===== src/rtl/ecc_secded_dec_pipe_pkg.sv =====
// ecc_secded_dec_pipe_pkg
//   Shared definitions for the SECDED (extended Hamming) decoder family.
//   CHK_W_F(data_w) : number of check bits (Hamming bits + overall parity)
//   DPOS_F(idx)     : codeword position of data bit idx (powers of two skipped)
//   syn_class_e     : classification of a decoded {parity, syndrome} pair
package ecc_secded_dec_pipe_pkg;

  typedef enum logic [1:0] {
    SYN_CLEAN = 2'd0,  // no error
    SYN_PAR   = 2'd1,  // single error on a parity bit (incl. overall parity)
    SYN_DATA  = 2'd2,  // single error on a data bit, correctable
    SYN_DBIT  = 2'd3   // uncorrectable
  } syn_class_e;

  // Smallest r with 2^r >= data_w + r + 1, plus one overall parity bit.
  function automatic int CHK_W_F(input int data_w);
    int res;
    res = 0;
    for (int k = 1; k < 16; k++) begin
      if ((res == 0) && ((1 << k) >= (data_w + k + 1))) begin
        res = k + 1;
      end
    end
    return res;
  endfunction

  // Data bits fill the non-power-of-two positions in ascending order.
  function automatic int DPOS_F(input int idx);
    int cnt;
    int pos;
    cnt = 0;
    pos = 0;
    for (int p = 3; p < 1024; p++) begin
      if ((pos == 0) && ((p & (p - 1)) != 0)) begin
        if (cnt == idx) begin
          pos = p;
        end
        cnt = cnt + 1;
      end
    end
    return pos;
  endfunction

endpackage


===== src/rtl/ecc_secded_dec_pipe_if.sv =====
// ecc_secded_dec_pipe_if
//   Read-path bus around the decoder.
//   in_*  : raw word from the RAM read port (valid, address tag, data, check bits)
//   out_* : decoded word towards the consumer (valid, tag, data, error flags)
//   master : RAM side / consumer (drives in_*, observes out_*)
//   slave  : the decoder
interface ecc_secded_dec_pipe_if #(
  parameter int DATA_W = 64,
  parameter int CHK_W  = 8,
  parameter int ADDR_W = 16
);
  logic              in_vld;
  logic [ADDR_W-1:0] in_addr;
  logic [DATA_W-1:0] ecc_data_in;
  logic [CHK_W-1:0]  ecc_chkbits_in;
  logic              out_vld;
  logic [ADDR_W-1:0] out_addr;
  logic [DATA_W-1:0] ecc_data_out;
  logic              ecc_sbit_err;
  logic              ecc_dbit_err;

  modport master (
    output in_vld, in_addr, ecc_data_in, ecc_chkbits_in,
    input  out_vld, out_addr, ecc_data_out, ecc_sbit_err, ecc_dbit_err
  );

  modport slave (
    input  in_vld, in_addr, ecc_data_in, ecc_chkbits_in,
    output out_vld, out_addr, ecc_data_out, ecc_sbit_err, ecc_dbit_err
  );
endinterface


===== src/rtl/ecc_secded_dec_pipe_syn.sv =====
// ecc_secded_syn
//   Combinational check-bit generator, usable by both encoder and decoder.
//   i_data : DATA_W data bits
//   o_chk  : CHK_W check bits; [CHK_W-2:0] Hamming bits, [CHK_W-1] overall parity
module ecc_secded_syn
  import ecc_secded_dec_pipe_pkg::*;
#(
  parameter int DATA_W = 64,
  parameter int CHK_W  = 8
) (
  input  logic [DATA_W-1:0] i_data,
  output logic [CHK_W-1:0]  o_chk
);

  logic [CHK_W-2:0] w_low;

  // Each Hamming bit covers the data bits whose position has that bit set;
  // the masks are elaboration-time constants.
  for (genvar i = 0; i < CHK_W - 1; i++) begin : g_chk
    logic [DATA_W-1:0] w_mask;
    for (genvar j = 0; j < DATA_W; j++) begin : g_mask
      localparam int POS = DPOS_F(j);
      assign w_mask[j] = POS[i];
    end
    assign w_low[i] = ^(i_data & w_mask);
  end

  assign o_chk = {(^i_data) ^ (^w_low), w_low};

endmodule


===== src/rtl/ecc_secded_dec_pipe.sv =====
// ecc_secded_dec_pipe
//   Three-stage SECDED decoder for a RAM read path with error counters,
//   first-error log and interrupt. Fixed latency of 3 enabled cycles.
//   ecc_clk / ecc_reset (sync, active-high) / ecc_clken (freezes everything)
//   ecc_correct_n : 1 = detect only
//   bus           : in_* raw word, out_* decoded word and error flags
//   cnt_clr, sbit_cnt, dbit_cnt : saturating error counters and their clear
//   err_log_*     : first-error log (ack releases it), err_irq = err_log_vld
module ecc_secded_dec_pipe
  import ecc_secded_dec_pipe_pkg::*;
#(
  parameter int DATA_W = 64,
  parameter int CHK_W  = 8,
  parameter int ADDR_W = 16,
  parameter int CNT_W  = 16
) (
  input  logic                  ecc_clk,
  input  logic                  ecc_reset,
  input  logic                  ecc_clken,
  input  logic                  ecc_correct_n,
  ecc_secded_dec_pipe_if.slave  bus,
  input  logic                  cnt_clr,
  output logic [CNT_W-1:0]      sbit_cnt,
  output logic [CNT_W-1:0]      dbit_cnt,
  input  logic                  err_log_ack,
  output logic                  err_log_vld,
  output logic [ADDR_W-1:0]     err_log_addr,
  output logic [CHK_W-1:0]      err_log_syn,
  output logic                  err_log_dbit,
  output logic                  err_log_ovf,
  output logic                  err_irq
);

  localparam int               SYN_W    = CHK_W - 1;
  localparam logic [SYN_W-1:0] LAST_POS = SYN_W'(DATA_W + CHK_W - 1);
  localparam logic [SYN_W-1:0] SYN_ONE  = SYN_W'(1);
  localparam logic [CNT_W-1:0] CNT_ONE  = CNT_W'(1);

  if (CHK_W != CHK_W_F(DATA_W)) begin : g_bad_chk_w
    $error("ecc_secded_dec_pipe: CHK_W does not match CHK_W_F(DATA_W)");
  end

  // Clear wins over the old value; a same-cycle increment then yields 1.
  function automatic logic [CNT_W-1:0] sat_cnt_f(input logic [CNT_W-1:0] cnt,
                                                 input logic inc, input logic clr);
    logic [CNT_W-1:0] nxt;
    if (clr) begin
      nxt = inc ? CNT_ONE : {CNT_W{1'b0}};
    end else if (inc && (cnt != {CNT_W{1'b1}})) begin
      nxt = cnt + CNT_ONE;
    end else begin
      nxt = cnt;
    end
    return nxt;
  endfunction

  // Stage 1
  logic              r_s1_vld, r_s1_cor_n;
  logic [ADDR_W-1:0] r_s1_addr;
  logic [DATA_W-1:0] r_s1_data;
  logic [CHK_W-1:0]  r_s1_chk;
  // Stage 2
  logic              r_s2_vld, r_s2_cor_n, r_s2_par;
  logic [ADDR_W-1:0] r_s2_addr;
  logic [DATA_W-1:0] r_s2_data;
  logic [SYN_W-1:0]  r_s2_syn;
  // Stage 3 / outputs
  logic              r_out_vld, r_out_sbit, r_out_dbit;
  logic [ADDR_W-1:0] r_out_addr;
  logic [DATA_W-1:0] r_out_data;
  logic [CNT_W-1:0]  r_sbit_cnt, r_dbit_cnt;
  logic              r_log_vld, r_log_dbit, r_log_ovf;
  logic [ADDR_W-1:0] r_log_addr;
  logic [CHK_W-1:0]  r_log_syn;

  logic [CHK_W-1:0]  w_gen_chk;
  logic [DATA_W-1:0] w_hit;
  logic [DATA_W-1:0] w_data_cor;
  syn_class_e        w_class;
  logic              w_sbit, w_dbit, w_err;
  logic              w_log_vld_nxt, w_log_dbit_nxt, w_log_ovf_nxt;
  logic [ADDR_W-1:0] w_log_addr_nxt;
  logic [CHK_W-1:0]  w_log_syn_nxt;

  ecc_secded_syn #(.DATA_W(DATA_W), .CHK_W(CHK_W)) u_syn (
    .i_data (r_s1_data),
    .o_chk  (w_gen_chk)
  );

  // One-hot decode of the syndrome onto data bit positions.
  for (genvar j = 0; j < DATA_W; j++) begin : g_hit
    localparam logic [SYN_W-1:0] POS = SYN_W'(DPOS_F(j));
    assign w_hit[j] = (r_s2_syn == POS);
  end

  // Classify the stage-2 syndrome; s==0 with p==1 lands in SYN_PAR because
  // the overall parity bit itself is wrong.
  always_comb begin
    w_class = SYN_CLEAN;
    if (!r_s2_par) begin
      if (r_s2_syn == {SYN_W{1'b0}}) begin
        w_class = SYN_CLEAN;
      end else begin
        w_class = SYN_DBIT;
      end
    end else if (r_s2_syn > LAST_POS) begin
      w_class = SYN_DBIT;
    end else if ((r_s2_syn & (r_s2_syn - SYN_ONE)) == {SYN_W{1'b0}}) begin
      w_class = SYN_PAR;
    end else begin
      w_class = SYN_DATA;
    end
  end

  // Error flags and correction mux, qualified by the stage-2 valid.
  always_comb begin
    w_sbit     = 1'b0;
    w_dbit     = 1'b0;
    w_data_cor = r_s2_data;
    case (w_class)
      SYN_PAR:   w_sbit = r_s2_vld;
      SYN_DATA: begin
        w_sbit = r_s2_vld;
        if (!r_s2_cor_n) begin
          w_data_cor = r_s2_data ^ w_hit;
        end else begin
          w_data_cor = r_s2_data;
        end
      end
      SYN_DBIT:  w_dbit = r_s2_vld;
      default: begin
        w_sbit = 1'b0;
        w_dbit = 1'b0;
      end
    endcase
    w_err = w_sbit | w_dbit;
  end

  // Error log next state: capture when empty or acked, upgrade sbit to dbit,
  // otherwise hold and flag the overflow.
  always_comb begin
    w_log_vld_nxt  = r_log_vld;
    w_log_dbit_nxt = r_log_dbit;
    w_log_ovf_nxt  = r_log_ovf;
    w_log_addr_nxt = r_log_addr;
    w_log_syn_nxt  = r_log_syn;
    if (w_err) begin
      if (err_log_ack || !r_log_vld) begin
        w_log_vld_nxt  = 1'b1;
        w_log_dbit_nxt = w_dbit;
        w_log_ovf_nxt  = err_log_ack ? 1'b0 : r_log_ovf;
        w_log_addr_nxt = r_s2_addr;
        w_log_syn_nxt  = {r_s2_par, r_s2_syn};
      end else begin
        w_log_ovf_nxt = 1'b1;
        if (w_dbit && !r_log_dbit) begin
          w_log_dbit_nxt = 1'b1;
          w_log_addr_nxt = r_s2_addr;
          w_log_syn_nxt  = {r_s2_par, r_s2_syn};
        end else begin
          w_log_dbit_nxt = r_log_dbit;
        end
      end
    end else if (err_log_ack) begin
      w_log_vld_nxt = 1'b0;
      w_log_ovf_nxt = 1'b0;
    end else begin
      w_log_vld_nxt = r_log_vld;
    end
  end

  // Pipeline, counters and log; everything holds while ecc_clken is low.
  always_ff @(posedge ecc_clk) begin
    if (ecc_reset) begin
      r_s1_vld   <= 1'b0;
      r_s1_cor_n <= 1'b0;
      r_s1_addr  <= '0;
      r_s1_data  <= '0;
      r_s1_chk   <= '0;
      r_s2_vld   <= 1'b0;
      r_s2_cor_n <= 1'b0;
      r_s2_par   <= 1'b0;
      r_s2_addr  <= '0;
      r_s2_data  <= '0;
      r_s2_syn   <= '0;
      r_out_vld  <= 1'b0;
      r_out_sbit <= 1'b0;
      r_out_dbit <= 1'b0;
      r_out_addr <= '0;
      r_out_data <= '0;
      r_sbit_cnt <= '0;
      r_dbit_cnt <= '0;
      r_log_vld  <= 1'b0;
      r_log_dbit <= 1'b0;
      r_log_ovf  <= 1'b0;
      r_log_addr <= '0;
      r_log_syn  <= '0;
    end else if (ecc_clken) begin
      r_s1_vld   <= bus.in_vld;
      r_s1_cor_n <= ecc_correct_n;
      r_s1_addr  <= bus.in_addr;
      r_s1_data  <= bus.ecc_data_in;
      r_s1_chk   <= bus.ecc_chkbits_in;
      r_s2_vld   <= r_s1_vld;
      r_s2_cor_n <= r_s1_cor_n;
      r_s2_par   <= ^{r_s1_data, r_s1_chk};
      r_s2_addr  <= r_s1_addr;
      r_s2_data  <= r_s1_data;
      r_s2_syn   <= w_gen_chk[SYN_W-1:0] ^ r_s1_chk[SYN_W-1:0];
      r_out_vld  <= r_s2_vld;
      r_out_sbit <= w_sbit;
      r_out_dbit <= w_dbit;
      r_out_addr <= r_s2_addr;
      r_out_data <= w_data_cor;
      r_sbit_cnt <= sat_cnt_f(r_sbit_cnt, w_sbit, cnt_clr);
      r_dbit_cnt <= sat_cnt_f(r_dbit_cnt, w_dbit, cnt_clr);
      r_log_vld  <= w_log_vld_nxt;
      r_log_dbit <= w_log_dbit_nxt;
      r_log_ovf  <= w_log_ovf_nxt;
      r_log_addr <= w_log_addr_nxt;
      r_log_syn  <= w_log_syn_nxt;
    end
  end

  assign bus.out_vld      = r_out_vld;
  assign bus.out_addr     = r_out_addr;
  assign bus.ecc_data_out = r_out_data;
  assign bus.ecc_sbit_err = r_out_sbit;
  assign bus.ecc_dbit_err = r_out_dbit;
  assign sbit_cnt         = r_sbit_cnt;
  assign dbit_cnt         = r_dbit_cnt;
  assign err_log_vld      = r_log_vld;
  assign err_log_addr     = r_log_addr;
  assign err_log_syn      = r_log_syn;
  assign err_log_dbit     = r_log_dbit;
  assign err_log_ovf      = r_log_ovf;
  assign err_irq          = r_log_vld;

endmodule


===== src/flat_wrapper.sv =====
// flat-port wrapper written by rule: the top's interface ports become plain ports
module ecc_secded_dec_pipe_flat import ecc_secded_dec_pipe_pkg::*;
#(
  parameter int DATA_W = 64,
  parameter int CHK_W  = 8,
  parameter int ADDR_W = 16,
  parameter int CNT_W  = 16
)
  (ecc_clk, ecc_reset, ecc_clken, ecc_correct_n, cnt_clr, sbit_cnt, dbit_cnt, err_log_ack, err_log_vld, err_log_addr, err_log_syn, err_log_dbit, err_log_ovf, err_irq, bus_in_vld, bus_in_addr, bus_ecc_data_in, bus_ecc_chkbits_in, bus_out_vld, bus_out_addr, bus_ecc_data_out, bus_ecc_sbit_err, bus_ecc_dbit_err);
  ecc_secded_dec_pipe_if #(.DATA_W(DATA_W), .CHK_W(CHK_W), .ADDR_W(ADDR_W)) bus_i ();
  input  logic ecc_clk;
  input  logic ecc_reset;
  input  logic ecc_clken;
  input  logic ecc_correct_n;
  input  logic cnt_clr;
  output logic [CNT_W-1:0] sbit_cnt;
  output logic [CNT_W-1:0] dbit_cnt;
  input  logic err_log_ack;
  output logic err_log_vld;
  output logic [ADDR_W-1:0] err_log_addr;
  output logic [CHK_W-1:0] err_log_syn;
  output logic err_log_dbit;
  output logic err_log_ovf;
  output logic err_irq;
  input wire logic [$bits(bus_i.in_vld)-1:0] bus_in_vld;
  input wire logic [$bits(bus_i.in_addr)-1:0] bus_in_addr;
  input wire logic [$bits(bus_i.ecc_data_in)-1:0] bus_ecc_data_in;
  input wire logic [$bits(bus_i.ecc_chkbits_in)-1:0] bus_ecc_chkbits_in;
  output wire logic [$bits(bus_i.out_vld)-1:0] bus_out_vld;
  output wire logic [$bits(bus_i.out_addr)-1:0] bus_out_addr;
  output wire logic [$bits(bus_i.ecc_data_out)-1:0] bus_ecc_data_out;
  output wire logic [$bits(bus_i.ecc_sbit_err)-1:0] bus_ecc_sbit_err;
  output wire logic [$bits(bus_i.ecc_dbit_err)-1:0] bus_ecc_dbit_err;
  assign bus_i.in_vld = bus_in_vld;
  assign bus_i.in_addr = bus_in_addr;
  assign bus_i.ecc_data_in = bus_ecc_data_in;
  assign bus_i.ecc_chkbits_in = bus_ecc_chkbits_in;
  assign bus_out_vld = bus_i.out_vld;
  assign bus_out_addr = bus_i.out_addr;
  assign bus_ecc_data_out = bus_i.ecc_data_out;
  assign bus_ecc_sbit_err = bus_i.ecc_sbit_err;
  assign bus_ecc_dbit_err = bus_i.ecc_dbit_err;
  ecc_secded_dec_pipe #(.DATA_W(DATA_W), .CHK_W(CHK_W), .ADDR_W(ADDR_W), .CNT_W(CNT_W)) u_core (.ecc_clk(ecc_clk), .ecc_reset(ecc_reset), .ecc_clken(ecc_clken), .ecc_correct_n(ecc_correct_n), .bus(bus_i), .cnt_clr(cnt_clr), .sbit_cnt(sbit_cnt), .dbit_cnt(dbit_cnt), .err_log_ack(err_log_ack), .err_log_vld(err_log_vld), .err_log_addr(err_log_addr), .err_log_syn(err_log_syn), .err_log_dbit(err_log_dbit), .err_log_ovf(err_log_ovf), .err_irq(err_irq));
endmodule

===== config.mk =====
export PLATFORM = ihp-sg13g2
export DESIGN_NAME = ecc_secded_dec_pipe_flat
export DESIGN_NICKNAME = d
export VERILOG_FILES = /design/src/rtl/ecc_secded_dec_pipe_pkg.sv /design/src/rtl/ecc_secded_dec_pipe_if.sv /design/src/rtl/ecc_secded_dec_pipe_syn.sv /design/src/rtl/ecc_secded_dec_pipe.sv /design/src/flat_wrapper.sv
export SDC_FILE = /design/constraint.sdc
export NUM_CORES = 1
export LEC_CHECK = 0
export BUFFER_PORTS_ARGS = -buffer_cell sg13g2_buf_2
export CAP_MARGIN = 20
export CELL_PAD_IN_SITES_DETAIL_PLACEMENT = 0
export CELL_PAD_IN_SITES_GLOBAL_PLACEMENT = 1
export CORE_MARGIN = 24
export CORE_UTILIZATION = 42
export DETAILED_ROUTE_END_ITERATION = 12
export PLACE_DENSITY = 0.88
export SYNTH_ARGS = -nofsm -noshare
export SYNTH_HDL_FRONTEND = slang
export SYNTH_SLANG_ARGS = --single-unit

===== constraint.sdc =====
create_clock -name ecc_clk -period 1.4 [get_ports ecc_clk]
set_input_delay 0.28 -clock ecc_clk [delete_from_list [all_inputs] [get_ports ecc_clk]]
set_output_delay 0.28 -clock ecc_clk [all_outputs]
set_load 0.005 [all_outputs]

==> results of run 1 <==
timing repair:
action,CTS,global route
gates resized for setup,6,99
hold endpoints to repair,0,0
setup endpoints to repair,44,94
pin swaps,2,83
setup buffers,1,31
Yosys cell counts (6+ instances only):
library cell / number / share of area
nand4_1: 8 / 0.0030
a21oi_1: 297 / 0.092
and2_1: 10 / 0.0031
inv_1: 12 / 0.0022
a22oi_1: 10 / 0.0037
xor2_1: 71 / 0.035
dfrbpq_1: 322 / 0.54
nor2_1: 187 / 0.046
buf_1: 125 / 0.031
nand2_1: 508 / 0.13
nor3_1: 22 / 0.0068
nand2b_1: 11 / 0.0034
nand3_1: 6 / 0.0019
nor2b_1: 17 / 0.0053
xnor2_1: 141 / 0.070
o21ai_1: 32 / 0.0099
and3_1: 6 / 0.0026
stage by stage:
| step | power (W) | util | cell area [µm²] |
|---|---|---|---|
| after floorplan | 0.0148 | - | 31600 |
| after global placement | 0.0157 | 0.515 | 35400 |
| after detailed placement | 0.0157 | 0.515 | 35400 |
| after CTS | 0.0240 | 0.551 | 37800 |
| after global routing | 0.0248 | 0.561 | 38500 |
| final | 0.0242 | 0.561 | 38500 |
registers in the layout (all words and copies together) (netlist names), 7 cells and up:
name / cells
u_core.bus.ecc_data_out: 64
u_core.r_s1_data: 64
u_core.r_s2_data: 64
u_core.bus.out_addr: 16
u_core.dbit_cnt: 16
u_core.err_log_addr: 16
u_core.r_s1_addr: 16
u_core.r_s2_addr: 16
u_core.sbit_cnt: 16
u_core.err_log_syn: 8
u_core.r_s1_chk: 8
u_core.r_s2_syn: 7
routing by layer:
layer	vias to the layer above	global-route usage	routed length, µm
Metal1	7484	-	-
Metal2	6194	0.209	34500
Metal3	302	0.150	31300
Metal4	2	0.00522	2720
Metal5	-	0	32
cell type report:
type	count	area (µm²)
clock buffers	58	2430
multi-input cells	1351	12500
inverters	12	65.3
tie cells	322	2340
flip-flops and latches	322	15800
repair buffers	588	5350
fillers	3833	30200
layout by cell type (no fill, tap or decap), types with 2 or more instances in the layout:
master	n
a21oi_1	287
or3_1	5
dfrbpq_1	302
buf_2	291
buf_16	50
nor2b_1	9
nand2_2	8
nor4_2	3
mux2_1	3
and4_1	3
xor2_1	71
o21ai_1	32
nor3_2	7
nand4_1	8
and3_1	5
buf_8	39
and2_1	7
nor3_1	15
inv_1	12
nand2_1	501
a21oi_2	11
nor2_1	179
nor2_2	9
a21o_1	2
nand2b_1	9
nor2b_2	8
or2_1	2
nand3b_1	2
xnor2_1	141
buf_4	3
dfrbpq_2	20
a22oi_1	10
and2_2	3
buf_1	263
nand3_1	6
nand2b_2	2
tiehi	322
cell families (layout without fill, tap and decap cells):
| logic type | count (synthesis) | count (layout) |
|---|---|---|
| AO/OA/AOI/OAI | 343 | 343 |
| XOR/XNOR | 212 | 212 |
| buffers and inverters | 145 | 658 |
| flip-flops | 322 | 322 |
| multiplexers | 3 | 3 |
| other | 1 | 322 |
| AND/OR/NAND/NOR | 793 | 793 |
path summary, 6_finish.rpt:
kind / startpoint / endpoint / slack, ns / depth (start not counted)
setup / recovery: u_core.r_s2_syn[5]$_SDFFE_PP0P_ / u_core.dbit_cnt[2]$_SDFFE_PP0P_ / 0.005 / 10
hold / removal: bus_ecc_data_in[48] / u_core.r_s1_data[48]$_SDFFE_PP0P_ / 0.13 / 3
setup reg to reg: u_core.r_s2_syn[5]$_SDFFE_PP0P_ / u_core.dbit_cnt[2]$_SDFFE_PP0P_ / 0.005 / 10
hold reg to reg: u_core.err_log_syn[4]$_SDFFE_PP0P_ / u_core.err_log_syn[4]$_SDFFE_PP0P_ / 0.29 / 2
power by group through the flow:
stage,Sequential [W],Clock [W],Combinational [W]
floorplan,0.0131,0,0.00168
global placement,0.0132,0,0.00252
detailed placement,0.0132,0,0.00258
CTS,0.0131,0.00834,0.00260
global route,0.0131,0.00864,0.00305
finish,0.0131,0.00827,0.00279
worst min-delay path: cells and delay by family:
family,cells,cell delay [ns]
buffers and inverters,1,0.06
AND/OR/NAND/NOR,1,0.03
AO/OA/AOI/OAI,1,0.05
==> summary.md, run 1 <==
| Metric | Value |
|---|---|
| RePlAce Congestion | roughly 0.53 |
| Cell Count, Final, Fillers Out | approximately 2.7k |
| Max VDD drop | ~37 mV |
| Status | finished clean |
| Area growth syn-to-layout | 31.9% |
| Initial antenna violation count | 0 |
| Hold buffer count at cts | 0 |
| Post-Route WL | slightly below 70000 µm |
| Num Clock Sinks | around 320 |
| Slowest cell delay on critical path | about 0.21 ns |
| RSZ-0062 raised after global routing | yes |
| Detailed Place HPWL | roughly 57000 µm |
| Die Footprint | ~97000 µm² |
| Port Buffers | between 200 and 250 |
| Setup crit start kind | register |
| Place WS | -0.0912 ns |
| Sw Pwr | about 0.0045 W |
| Global-route wire length before repair | 101000 µm |
| Final Setup Violations | 0 |
| Least-Margin Pin Slew | about 0.27 ns |
| Die W | approximately 310 µm |
| H-tree levels | 3 |
| Rows | just under 70 |
| Core area | 68700 µm² |
| Initial Utilization | 0.425 |
| ANT cells | 0 |
| Ys Warns | 1 |
| Final period util | 0.996 |
| CP Capture Type | register |
| Later-pin clock latency in the skew report | 0.33 ns |
| Crit path required time | ~1.6 ns |
| Combinational family with the most area after synthesis | simple AND/OR/NAND/NOR gates |
| Delay-heaviest family, CP | simple AND/OR/NAND/NOR gates |
| Crit path kind | reg2reg |
| Dpl cells | around 2.6k |
| Net count, final | 2742 |
| Combinational Power Share | 0.116 |
| Die H | about 310 µm |
| Vias after detailed routing | roughly 14k |
| Hold Vio Cnt, Final | 0 |
| Post-synthesis xor/xnor area fraction | 0.105 |
| Syn_area_per_cell | around 16 µm² |
| Final hold slack | between 0.1 and 0.15 ns |
| Multiplexer share of the synthesized area | 0.00186 |
| Post-synth cell types | 33 |
| Slowest CP cell | dfrbpq_2 |
| Gr usage total | 0.0894 |
| GRT overflow | 0 |
| Clock transition at path regs | ~0.030 ns |
| Worst hold path type | in2reg |
| Maximum fanout along the worst path | 5 |
| PwrDens | 627 nW/µm² |
| Post-route ant nets | 0 |
| CTS root buf | buf_8 |
| Worst setup slack after layout | approximately 0.0055 ns |
| Sequential cell area fraction in the yosys report | 0.540 |
| Compound-gate portion of the synthesized area | 0.108 |
| Largest net degree at the start of global routing | 9 |
| Clk_skew | ~0.009 ns |
| Num ports | around 240 |
| Seq pwr share | 0.542 |
| CTS tree | built |
| Net Sw Frac | 0.185 |
| Residual DRC | 0 |
| MaxCap Viol Count | 0 |
| CP arrival | between 1.5 and 2 ns |
| DR vias/cell | approximately 5.3 |
| DR WL/cell | around 26 µm |
| Buffers and inverters on the worst path | 2 |
| Pint | approximately 0.020 W |
| Crit path time final | 1.39 ns |
| First-pass DRT Iterations | 5 |
| Clock buffer depth | 3 |
| Max-fanout violation count | 0 |
| Lkg Pwr | around 2100 nW |
| Simple logic cell fraction of the synthesized area | 0.207 |
| Post-synthesis instance total | between 1.5k and 2k |
| Detailed Route Iter0 Violations | 723 |
| Top FF cell, synth | dfrbpq_1 |
| Vias in the first global route | 14.4k |
| Fmax | a little over 700 MHz |
| Pins Over Slew Limit | 0 |
| Setup TNS | 0 ns |
| Tap Count | 0 |
| Num CTS Buffers | 50 |
| Relative slew slack | 0.893 |
| Crit-path cells | or3_1 > a21oi_2 > nor3_2 > buf_2 > nand2_2 > or2_2 > buf_1 > o21ai_1 > nand2_1 > a21oi_1 |
| Post-synthesis register bit count | ~320 |
| Layout cell share with drive strength beyond 1 | 0.172 |
| Post-synthesis instance area | just under 30000 µm² |
| Clock share of power | 0.342 |
Power figures use the tool's default switching activity.
==> run 2: changes to the inputs <==
==> constraint.sdc (replaced) <==
create_clock -name ecc_clk -period 1.4 [get_ports ecc_clk]
set_input_delay 0.28 -clock ecc_clk [delete_from_list [all_inputs] [get_ports ecc_clk]]
set_output_delay 0.28 -clock ecc_clk [all_outputs]
set_load 0.02 [all_outputs]
==> summary.md, run 2 (same netlist as run 1, synthesis figures left out) <==
| Metric | Value |
|---|---|
| Final Setup Violations | 2 (+2) |
| Layout cell share with drive strength beyond 1 | 0.171 (-0.000912) |
| Post-Route WL | 70400 µm (+2.6%) |
| Net count, final | 2762 (+0.73%) |
| Worst Hold Depth | 3 (unchanged) |
| Worst r2r dst | u_core.r_s2_syn[5]$_SDFFE_PP0P_ |
| Critical hold path startpoint | bus_ecc_data_in[33] |
| Maximum fanout along the worst path | 2 (-3) |
| Layout filler cell count | 3843 (+0.26%) |
| Crit path time final | 1.41 ns (+0.0202 ns) |
| Clock transition at path regs | 0.03 ns (about the same) |
| ANT cells | 0 (unchanged) |
| Place WS | -0.149 ns (-0.0575 ns) |
| RSZ-0062 raised after global routing | yes |
| Final hold slack | 0.132 ns (+0.00113 ns) |
| Dpl cells | 2581 (+0.70%) |
| Worst Hold Endpoint | u_core.r_s1_data[33]$_SDFFE_PP0P_ |
| Slowest cell delay on critical path | 0.19 ns (-0.02 ns) |
| Setup TNS | -0.0166 ns (-0.0166 ns) |
| Die W | 312 µm (unchanged) |
| Port Buffers | 237 (unchanged) |
| Delay-heaviest family, CP | XOR/XNOR gates |
| Status | finished with violations |
| Detailed Route Iter0 Violations | 743 (+2.8%) |
| Crit-path cells | xnor2_1 > xnor2_1 > xnor2_1 > xnor2_1 > xnor2_1 > xnor2_1 > buf_2 > mux2_1 > a21oi_1 |
| R2R depth | 9 (-1) |
| Tap Count | 0 (unchanged) |
| Slowest CP cell | dfrbpq_2 |
| Initial antenna violation count | 0 (unchanged) |
| Most common cell after layout, fill and taps aside | nand2_1 |
| Area growth syn-to-layout | 32.7% |
| Failing checks | setup timing |
| Cell Count, Final, Fillers Out | 2673 (+0.75%) |
| DR WL/cell | 26.3 µm (+1.9%) |
| Post-route ant nets | 0 (unchanged) |
| GRT overflow | 0 (unchanged) |
| Die H | 312 µm (unchanged) |
| Rows | 69 (unchanged) |
| MaxCap Viol Count | 0 (unchanged) |
| Hold Vio Cnt, Final | 0 (unchanged) |
| Worst reg2reg startpoint | u_core.r_s1_data[47]$_SDFFE_PP0P_ |
| Final period util | 1.01 (+0.0144) |
| Setup crit start kind | register |
| Most used cell, CP | xnor2_1 |
| CP Capture Type | register |
| Vias in the first global route | 14.7k (+2.1%) |
| Least-Margin Pin Slew | 0.284 ns (+0.0150 ns) |
| Lkg Pwr | 2070 nW (-0.70%) |
| Initial Utilization | 0.425 (unchanged) |
| Worst setup slack after layout | -0.0148 ns (-0.0202 ns) |
| Num ports | 238 (unchanged) |
| Global-route wire length before repair | 104000 µm (+2.7%) |
| Residual DRC | 0 (unchanged) |
| Commonest non-fill, non-tap cells in the layout | nand2_1, tiehi, dfrbpq_1, a21oi_1, buf_2 |
| Buffers and inverters on the worst path | 1 (-1) |
| Fmax | 707 MHz (-1.4%) |
| Core area | 68700 µm² (unchanged) |
| Hold buffer count at cts | 0 (unchanged) |
| PwrDens | 629 nW/µm² (+0.42%) |
| Die Footprint | 97200 µm² (unchanged) |
| DR vias/cell | 5.30 (+0.60%) |
| Setup slack, reg-to-reg | -0.01 ns (-0.02 ns) |
| CP arrival | 1.61 ns (+0.02 ns) |
| Max-fanout violation count | 0 (unchanged) |
| Pins Over Slew Limit | 0 (unchanged) |
| Clk_skew | 0.00639 ns (-0.00247 ns) |
| Crit path kind | reg2reg |
| CTS tree | built |
| H-tree levels | 3 (unchanged) |
| Num Clock Sinks | 322 (unchanged) |
| Worst hold path type | in2reg |
| Num CTS Buffers | 50 (unchanged) |
| Clock buffer depth | 3 (unchanged) |
| Area after DPL | 35700 µm² (+0.91%) |
| CTS root buf | buf_8 |
| Largest net degree at the start of global routing | 9 (unchanged) |
| RePlAce Congestion | 0.529 (-0.97%) |
| Max VDD drop | 18.6 mV (-49%) |
| Gr usage total | 0.0917 (+0.00225) |
| Relative slew slack | 0.887 (-0.00600) |
| Crit path required time | 1.60 ns (about the same) |
| Vias after detailed routing | 14.2k (+1.4%) |
| Detailed Place HPWL | 57600 µm (+1.7%) |
| Post-Layout Inst Area | 38800 µm² (+0.61%) |
| Later-pin clock latency in the skew report | 0.33 ns (about the same) |
| First-pass DRT Iterations | 4 (-1) |
[run 2: cell types whose count changed in the layout (fill, tap and decap cells not counted), moves of 4 or more]
cell and change:
buf_1 +8, nand2_1 +5, nand2_2 -5, a21oi_2 -5, buf_4 +7, a21oi_1 +5
nor2b_2 -4, buf_8 +5, nor2b_1 +4
[run 2: tightest hold or removal path, cell delays in order]
cell,delay [ns]
buf_2,0.06
nand2_1,0.04
a21oi_1,0.05
[run 2: worst max-delay path by stage]
| stage | slack [ns] | from | depth (start not counted) | end |
|---|---|---|---|---|
| 2_1_floorplan | -0.05 | u_core.dbit_cnt[0]$_SDFFE_PP0P_ | 10 | u_core.dbit_cnt[13]$_SDFFE_PP0P_ |
| 3_3_place_gp | -0.08 | u_core.r_s2_syn[0]$_SDFFE_PP0P_ | 9 | u_core.dbit_cnt[0]$_SDFFE_PP0P_ |
| 3_5_place_dp | -0.15 | u_core.r_s2_syn[1]$_SDFFE_PP0P_ | 9 | u_core.dbit_cnt[0]$_SDFFE_PP0P_ |
| 4_1_cts | -0.01 | u_core.r_s1_data[22]$_SDFFE_PP0P_ | 8 | u_core.r_s2_par$_SDFFE_PP0P_ |
| 5_1_grt | -0.10 | u_core.r_s1_data[47]$_SDFFE_PP0P_ | 9 | u_core.r_s2_syn[5]$_SDFFE_PP0P_ |
| 6_report | -0.01 | u_core.r_s1_data[47]$_SDFFE_PP0P_ | 9 | u_core.r_s2_syn[5]$_SDFFE_PP0P_ |
[run 2: final cells by class]
cell class              instances  area (µm²)  area share
flip-flops and latches        322       15800       0.408
tie cells                     322        2340      0.0603
clock buffers                  58        2430      0.0628
repair buffers                608        5620       0.145
inverters                      12        65.3     0.00168
multi-input cells            1351       12500       0.322
[run 2: timing repair]
action / in CTS / in global routing
resized for setup: 11 / 63
pin swaps: 7 / 65
setup buffers: 7 / 29
cloned: 0 / 0
endpoints found under the setup margin: 42 / 106
[run 2: layer usage]
metal	GRT usage	up-vias	routed length, µm
Metal3	0.153	273	32300
Metal2	0.216	6386	35800
Metal5	0	-	0
Metal4	0.00483	0	2240
Metal1	-	7513	-
[run 2: per-stage QoR]
stage	utilization	total power (W)
6_report	0.564	0.0244
5_1_grt	0.564	0.0251
4_1_cts	0.556	0.0242
3_5_place_dp	0.519	0.0159
3_3_place_gp	0.519	0.0158
2_1_floorplan	-	0.0148
[run 2: report_power, final]
group / internal, W / total (W) / switching [W]
Sequential: 0.0129 / 0.0131 / 0.000196
Combinational: 0.00133 / 0.00295 / 0.00162
Clock: 0.00552 / 0.00835 / 0.00282
Total: 0.0198 / 0.0244 / 0.00463
